[src/rtl/wb_checkpoint_monitor.sv]
// wb_checkpoint_monitor
//   Debug monitor beside the Riscv151 core. Snoops the register-file writeback
//   port into a shadow register file. A test program signals checkpoint N by
//   writing N to register FLAG_REG; the monitor then stalls the core and checks
//   every preloaded (ckpt, reg, value) entry for N against the shadow file, one
//   entry per cycle. The table must be loaded in non-decreasing checkpoint order.
//
// Ports
//   clk, rst          clock, synchronous active-high reset
//   wb_en/addr/data   regfile writeback snoop
//   tbl_wr_en/ckpt/reg/value  table append (LOAD only)
//   start             LOAD -> RUN
//   stall             high in CHECK; core must freeze
//   done, pass        sticky terminal status
//   fail_code/ckpt/reg/got/exp  failure details, stable once done
//   checks_passed     saturating count of matched entries
module wb_checkpoint_monitor #(
    parameter int unsigned XLEN     = 32,
    parameter int unsigned DEPTH    = 64,
    parameter int unsigned CKPT_W   = 8,
    parameter int unsigned FLAG_REG = 20,
    parameter int unsigned TIMEOUT  = 100000
) (
    input  logic              clk,
    input  logic              rst,
    input  logic              wb_en,
    input  logic [4:0]        wb_addr,
    input  logic [XLEN-1:0]   wb_data,
    input  logic              tbl_wr_en,
    input  logic [CKPT_W-1:0] tbl_ckpt,
    input  logic [4:0]        tbl_reg,
    input  logic [XLEN-1:0]   tbl_value,
    input  logic              start,
    output logic              stall,
    output logic              done,
    output logic              pass,
    output logic [2:0]        fail_code,
    output logic [CKPT_W-1:0] fail_ckpt,
    output logic [4:0]        fail_reg,
    output logic [XLEN-1:0]   fail_got,
    output logic [XLEN-1:0]   fail_exp,
    output logic [15:0]       checks_passed
);
    localparam int unsigned IdxW   = $clog2(DEPTH);
    localparam int unsigned PtrW   = IdxW + 1;
    localparam int unsigned TimerW = $clog2(TIMEOUT + 1);

    localparam logic [4:0]        FlagIdx   = 5'(FLAG_REG);
    localparam logic [PtrW-1:0]   Full      = PtrW'(DEPTH);
    localparam logic [TimerW-1:0] TimerLast = TimerW'(TIMEOUT - 1);

    localparam logic [2:0] FcMismatch = 3'd1;
    localparam logic [2:0] FcMissed   = 3'd2;
    localparam logic [2:0] FcTimeout  = 3'd3;
    localparam logic [2:0] FcOverflow = 3'd4;
    localparam logic [2:0] FcOrder    = 3'd5;
    localparam logic [2:0] FcStall    = 3'd6;

    typedef enum logic [2:0] {StLoad, StRun, StCheck, StPass, StFail} state_e;
    state_e state_q, state_d;

    logic [CKPT_W-1:0] mem_ckpt  [DEPTH];
    logic [4:0]        mem_reg   [DEPTH];
    logic [XLEN-1:0]   mem_value [DEPTH];
    logic [XLEN-1:0]   shadow_q  [32];

    logic [PtrW-1:0]   cnt_q, rd_ptr_q;
    logic [TimerW-1:0] timer_q;
    logic              ovf_q, ord_q;
    logic [CKPT_W-1:0] prev_ckpt_q, n_q;
    logic [15:0]       checks_q;
    logic [2:0]        fail_code_q;
    logic [CKPT_W-1:0] fail_ckpt_q;
    logic [4:0]        fail_reg_q;
    logic [XLEN-1:0]   fail_got_q, fail_exp_q;

    logic              fail_load;
    logic [2:0]        fail_code_d;
    logic [4:0]        fail_reg_d;
    logic [XLEN-1:0]   fail_got_d, fail_exp_d;

    logic [IdxW-1:0]   rd_idx;
    logic [CKPT_W-1:0] e_ckpt;
    logic [4:0]        e_reg;
    logic [XLEN-1:0]   e_value, e_got;
    logic              flag_hit, entry_left, do_match, shadow_we, tbl_we;

    assign rd_idx     = rd_ptr_q[IdxW-1:0];
    assign e_ckpt     = mem_ckpt[rd_idx];
    assign e_reg      = mem_reg[rd_idx];
    assign e_value    = mem_value[rd_idx];
    // shadow_q[0] is never written, so x0 always reads 0
    assign e_got      = shadow_q[e_reg];
    assign flag_hit   = wb_en && (wb_addr == FlagIdx);
    assign entry_left = (rd_ptr_q != cnt_q);
    assign do_match   = (state_q == StCheck) && !wb_en && entry_left &&
                        (e_ckpt == n_q) && (e_got == e_value);
    // CHECK writes are a stall violation and are dropped
    assign shadow_we  = wb_en && (wb_addr != 5'd0) && (state_q != StCheck);
    assign tbl_we     = (state_q == StLoad) && tbl_wr_en && (cnt_q != Full);

    // State register
    always_ff @(posedge clk) begin
        if (rst) state_q <= StLoad;
        else     state_q <= state_d;
    end

    // Next-state and failure capture
    always_comb begin
        state_d     = state_q;
        fail_load   = 1'b0;
        fail_code_d = 3'd0;
        fail_reg_d  = '0;
        fail_got_d  = '0;
        fail_exp_d  = '0;
        unique case (state_q)
            StLoad: begin
                if (start) begin
                    if (ovf_q) begin
                        state_d = StFail; fail_load = 1'b1; fail_code_d = FcOverflow;
                    end else if (ord_q) begin
                        state_d = StFail; fail_load = 1'b1; fail_code_d = FcOrder;
                    end else if (cnt_q == '0) begin
                        state_d = StPass;
                    end else begin
                        state_d = StRun;
                    end
                end
            end
            StRun: begin
                if (flag_hit) begin
                    state_d = StCheck;
                end else if (timer_q == TimerLast) begin
                    state_d = StFail; fail_load = 1'b1; fail_code_d = FcTimeout;
                end
            end
            StCheck: begin
                if (wb_en) begin
                    state_d = StFail; fail_load = 1'b1; fail_code_d = FcStall;
                end else if (!entry_left) begin
                    // Final entry was matched last cycle: whole table verified
                    state_d = StPass;
                end else if (e_ckpt < n_q) begin
                    state_d = StFail; fail_load = 1'b1; fail_code_d = FcMissed;
                end else if (e_ckpt == n_q) begin
                    if (e_got != e_value) begin
                        state_d     = StFail;
                        fail_load   = 1'b1;
                        fail_code_d = FcMismatch;
                        fail_reg_d  = e_reg;
                        fail_got_d  = e_got;
                        fail_exp_d  = e_value;
                    end
                end else begin
                    state_d = StRun;
                end
            end
            default: ;
        endcase
    end

    // Outputs
    always_comb begin
        stall = (state_q == StCheck);
        done  = (state_q == StPass) || (state_q == StFail);
        pass  = (state_q == StPass);
    end

    assign fail_code     = fail_code_q;
    assign fail_ckpt     = fail_ckpt_q;
    assign fail_reg      = fail_reg_q;
    assign fail_got      = fail_got_q;
    assign fail_exp      = fail_exp_q;
    assign checks_passed = checks_q;

    // Expectation table storage (no reset; validity tracked by cnt_q)
    always_ff @(posedge clk) begin
        if (tbl_we) begin
            mem_ckpt[cnt_q[IdxW-1:0]]  <= tbl_ckpt;
            mem_reg[cnt_q[IdxW-1:0]]   <= tbl_reg;
            mem_value[cnt_q[IdxW-1:0]] <= tbl_value;
        end
    end

    // Datapath state
    always_ff @(posedge clk) begin
        if (rst) begin
            for (int i = 0; i < 32; i++) shadow_q[i] <= '0;
            cnt_q       <= '0;
            rd_ptr_q    <= '0;
            timer_q     <= '0;
            ovf_q       <= 1'b0;
            ord_q       <= 1'b0;
            prev_ckpt_q <= '0;
            n_q         <= '0;
            checks_q    <= '0;
            fail_code_q <= '0;
            fail_ckpt_q <= '0;
            fail_reg_q  <= '0;
            fail_got_q  <= '0;
            fail_exp_q  <= '0;
        end else begin
            if (shadow_we) shadow_q[wb_addr] <= wb_data;

            if (state_q == StLoad && tbl_wr_en) begin
                if (cnt_q == Full) begin
                    ovf_q <= 1'b1;
                end else begin
                    cnt_q       <= cnt_q + 1'b1;
                    prev_ckpt_q <= tbl_ckpt;
                end
                if (cnt_q != '0 && tbl_ckpt < prev_ckpt_q) ord_q <= 1'b1;
            end

            if (state_q == StLoad) begin
                timer_q <= '0;
            end else if (state_q == StRun) begin
                if (flag_hit) begin
                    timer_q <= '0;
                    n_q     <= wb_data[CKPT_W-1:0];
                end else begin
                    timer_q <= timer_q + 1'b1;
                end
            end

            if (do_match) begin
                rd_ptr_q <= rd_ptr_q + 1'b1;
                if (checks_q != 16'hFFFF) checks_q <= checks_q + 16'd1;
            end

            if (fail_load) begin
                fail_code_q <= fail_code_d;
                fail_ckpt_q <= n_q;
                fail_reg_q  <= fail_reg_d;
                fail_got_q  <= fail_got_d;
                fail_exp_q  <= fail_exp_d;
            end
        end
    end
endmodule

[config.mk]
export PLATFORM = ihp-sg13g2
export DESIGN_NAME = wb_checkpoint_monitor
export DESIGN_NICKNAME = d
export VERILOG_FILES = /design/src/rtl/wb_checkpoint_monitor.sv
export SDC_FILE = /design/constraint.sdc
export NUM_CORES = 2
export LEC_CHECK = 0
export BUFFER_PORTS_ARGS = -buffer_cell sg13g2_buf_2
export CAP_MARGIN = 20
export CORE_MARGIN = 18
export CORE_UTILIZATION = 39
export DETAILED_ROUTE_END_ITERATION = 12
export SYNTH_ARGS = -nofsm -noshare
export SYNTH_HDL_FRONTEND = slang
export SYNTH_SLANG_ARGS = --single-unit
[constraint.sdc]
create_clock -name clk -period 3.6 [get_ports clk]
set_clock_uncertainty 0.2 [all_clocks]
set_input_delay 0.9 -clock clk [delete_from_list [all_inputs] [get_ports clk]]
set_output_delay 0.9 -clock clk [all_outputs]
set_load 0.005 [all_outputs]
# After elaboration in Yosys (flattened, before gate mapping)
# Memory sizes are Yosys's and may differ from the RTL's. A register that Yosys moved wholly into a read port is not among the register bits.
# Index checks and enable logic that the tools add are counted.
# word_totals
reg_bits	148
latchBits	0
ram_bits	3904
mem_bits_ro	0
out_inout_bits	99
word_cells	137
mem_count	4
# op_classes
n_addsub	4
n_mul	0
div	0
n_lt_le_gt_ge	2
eq_ne	17
shifts	0
muxes	69
bitwise_logic	2
reduce_logical	25
# memory_table
memory	words	width	read_ports	rd_ports_with_merged_regs	wr	line	source
mem_value	64	32	1	1	1	64	logic [XLEN-1:0] mem_value [DEPTH];
shadow_q	32	32	1	0	32	65	logic [XLEN-1:0] shadow_q [32];
mem_ckpt	64	8	1	1	1	62	logic [CKPT_W-1:0] mem_ckpt [DEPTH];
mem_reg	64	5	1	1	1	63	logic [4:0] mem_reg [DEPTH];
# ops
cell	n
32-bit two-way mux	13
3-bit two-way mux	14
6-bit two-way mux	6
5-bit two-way mux	7
32-bit == test	1
32-bit != test	1
32-bit OR reduction	1
1-bit two-way mux	20
3-bit one-hot mux with 3 select lines	2
17-bit by 1-bit adder with 17-bit output (second input constant)	1
17-bit == test (second input constant)	1
17-bit two-way mux	1
16-bit by 1-bit adder with 16-bit output (second input constant)	1
8-bit less-than comparator	2
16-bit != test (second input constant)	1
7-bit by 1-bit adder with 7-bit output (second input constant)	2
1-bit logical AND	10
2-bit two-way mux	5
8-bit == test	1
2-bit AND reduction	4
7-bit == test (second input constant)	1
7-bit logical NOT	1
7-bit != test	1
7-bit != test (second input constant)	1
other kinds (19)	21

# Logic depth before layout (Yosys ltp)
# logic_depth
depth_word	8
mapped_depth	28
mapped_depth_nobuf	15

# Least setup slack after synthesis
# No wires, ideal clock.
# synth_timing
path_type	reg2reg
from	register with a tool-made name
to	register checks_q[10], in the netlist checks_passed[10]
setup_ps	122
arrival_time_ps	3069
required_time_ps	3278
slack_ps	209
path_stages_with_launch	22
cell_sequence	dfrbpq_1 -> buf_16 -> buf_16 -> buf_16 -> buf_8 -> buf_8 -> buf_8 -> buf_4 -> buf_4 -> buf_8 -> buf_4 -> mux4_1 -> mux4_1 -> mux4_1 -> xnor2_1 -> nand3b_1 -> nor4_1 -> and4_1 -> buf_8 -> buf_16 -> and3_1 -> mux2_1
# synth_rtl
item	line	source
end signal, assigned	228	if (checks_q != 16'hFFFF) checks_q <= checks_q + 16'd1;
end, declared	71	logic [15:0] checks_q;

==> results.toml <==
[run_status]
status = "finished, violations left"
violations = "max-fanout violations, negative setup slack"

[sta]
finalCriticalPeriod_ns = 4.39
rsz0062_at_grt = "yes"
maxSlewViolCount = 0
fanout_violations = 6
relSlewSlack_pct = 69.4
fmax_mhz = 228
setup_viol = 112
final_hold_viol_count = 0
holdWs_ns = 0.0847
tightest_slew_ns = 0.766
fin_crit_sh_pct = 122
tns_ns = -72.55
setup_ws_ns = -0.792

[final_layout]
mostFrequentLayoutCell = "tiehi"
largest_reg_flops = 2048
areaGrowthSynthToFinish_pct = 22.6
nets = 21097
mostFrequentLayoutCells = "4026 x tiehi, 4023 x dfrbpq_1, 3064 x mux2_1"
drive_above_1_share_pct = 9.93
final_cells = 21030
final_area_um2 = 430000

[synthesis]
syn_area_um2 = 351000
synth_area_per_cell_um2 = 23.9
synthMuxAreaShare_pct = 27.5
ys_seq_area_share_pct = 56.3
syn_inst = 14638
ys_warn_count = 1
synthSimpleGateAreaFrac_pct = 6.73
yosys.cell_types.count = 41
synth_compound_area_share_pct = 4.15
synth-xor-area-share_pct = 0.240
ys_ff_latch = 4026
synth_comb_area_leader = "multiplexers"

[placement]
io_buffers = 185
dp_hpwl_um = 653000
globalplace.congestion = 0.505
place_ws_ns = -1.17
place_area_um2 = 396000
dp.cells = 20231

[routing]
wl_per_cell_um = 40.6
antenna_left = 0
metal4_length_um = 31700
metal2_length_um = 429000
dr_wl_metal3_um = 393000
drt-total-wl_um = 854000
firstDrtPassIters = 7
drc = 0
via_per_inst = 6.21
vias = 130595
drt_iter0_markers = 8139

[power_and_ir_drop]
vdd_drop_max_mv = 8.92
power_density_nw_per_um2 = 281
power.static_leakage_uw = 32.1

[cts]
clk_path_buf_depth = 5
numCtsBuffers = 701
clk_pin_slew_worst_paths_ns = 0.02
cts_sinks = 4026
clockRootBuffer = "buf_16"
h-tree-depth = 7
clk_latency_ns = 0.56
cts_tree = "built"

[floorplanning]
nWellTaps = 0
ios = 186
initial_core_util_pct = 39.2
rows = 250
die_w_um = 984
die_h_um = 984
dieArea_um2 = 968000
core_area_um2 = 895000

[global_routing]
antenna_found_initial = 44
grt_max_degree = 17
grt_pass1_vias = 134335
grt_pass1_wl_um = 1190000
overflow = 0
grt_usage_pct = 11.0

[setup_path]
arrival_ns = 4.64
required_ns = 3.84
criticalPathCategory = "flip-flop to flip-flop"
startpoint_type = "flip-flop"
slowest_delay_ns = 0.34
cp_common_cell = "buf_4"
worst_setup_path_end_kind = "flip-flop"
critPathMaxFanout = 8
cp_slowest_cell = "nand4_1"

[flow_run]
cap_viol_max_count = 0

[min_path]
hold_class = "flip-flop to flip-flop"
cells by family (layout without fill, tap and decap cells):
| group | Yosys count | after routing |
|---|---|---|
| other cells | 1 | 4039 |
| mux | 4135 | 4135 |
| flops | 4026 | 4026 |
| simple gates | 2982 | 2982 |
| xor+xnor | 58 | 58 |
| buf+inv | 1905 | 4259 |
| compound gates | 1531 | 1531 |
report_power, final:
part | switching [µW] | internal, µW | total (µW)
Clock | 14400 | 28700 | 43200
Combinational | 7280 | 7500 | 14800
Sequential | 423 | 62300 | 62700
Total | 22100 | 98500 | 121000
synth_stat cells, drive strengths merged:
cell / count / area share, %
dfrbpq: 4026 / 56
mux2: 3071 / 16
nand2: 2107 / 4.4
buf: 1713 / 4.9
o21ai: 1217 / 3.1
mux4: 1064 / 12
nor2: 222 / 0.47
inv: 192 / 0.30
nor3: 173 / 0.47
a21oi: 107 / 0.28
nand3: 102 / 0.26
a22oi: 92 / 0.28
a21o: 80 / 0.29
and2: 67 / 0.17
nor2b: 59 / 0.15
xnor2: 52 / 0.22
and3: 51 / 0.18
nand2b: 48 / 0.13
nand4: 44 / 0.14
a221oi: 35 / 0.14
nor4: 32 / 0.12
and4: 21 / 0.087
nand3b: 19 / 0.069
or2: 19 / 0.049
or4: 13 / 0.054
xor2: 6 / 0.025
or3: 5 / 0.018
tiehi: 1 / 0.0021
through the flow:
stage	util [%]	total power (µW)
2_1_floorplan	-	71600
3_3_place_gp	44.2	77300
3_5_place_dp	44.2	77300
4_1_cts	47.9	120000
5_1_grt	48.0	123000
6_report	48.0	121000
per-layer routing:
metal	up-vias	global-route usage, %	share of wire (%)
Metal1	65139	-	-
Metal3	3173	18.5	46
Metal5	-	0.00757	0.10
Metal4	90	0.428	3.7
Metal2	62193	25.7	50
timing repair:
action / 4_1_cts / 5_1_grt
pin swaps: 49 / 35
setup endpoints to repair: 112 / 112
setup buffers: 49 / 30
hold buffers: 0 / 0
gates resized for setup: 102 / 50
critical path, delay by kind of cell, from the launching register on:
kind / cells / cell delay (ns)
flops: 1 / 0.26
buf+inv: 13 / 1.47
simple gates: 9 / 1.35
xor+xnor: 1 / 0.15
compound gates: 3 / 0.47
mux: 2 / 0.37
area by class of cell:
cell class | count | area (µm²)
multi-input cells | 8706 | 135000
repair buffers | 3357 | 34400
tie cells | 4026 | 29200
flip-flops and latches | 4026 | 197000
inverters | 192 | 1060
diodes | 13 | 70.8
fillers | 48281 | 466000
clock buffers | 710 | 32200
final timing paths:
kind,start,endpoint,slack (ns),cells past startpoint
setup / recovery,flip-flop,state_q[0]$_SDFFE_PP0P_,-0.79,28
hold / removal,mem_ckpt[11][5]$_DFFE_PP_,mem_ckpt[11][5]$_DFFE_PP_,0.08,2
setup reg to reg,flip-flop,state_q[0]$_SDFFE_PP0P_,-0.79,28
hold reg to reg,mem_ckpt[11][5]$_DFFE_PP_,mem_ckpt[11][5]$_DFFE_PP_,0.08,2
No activity file was read; power rests on OpenSTA's default activity.
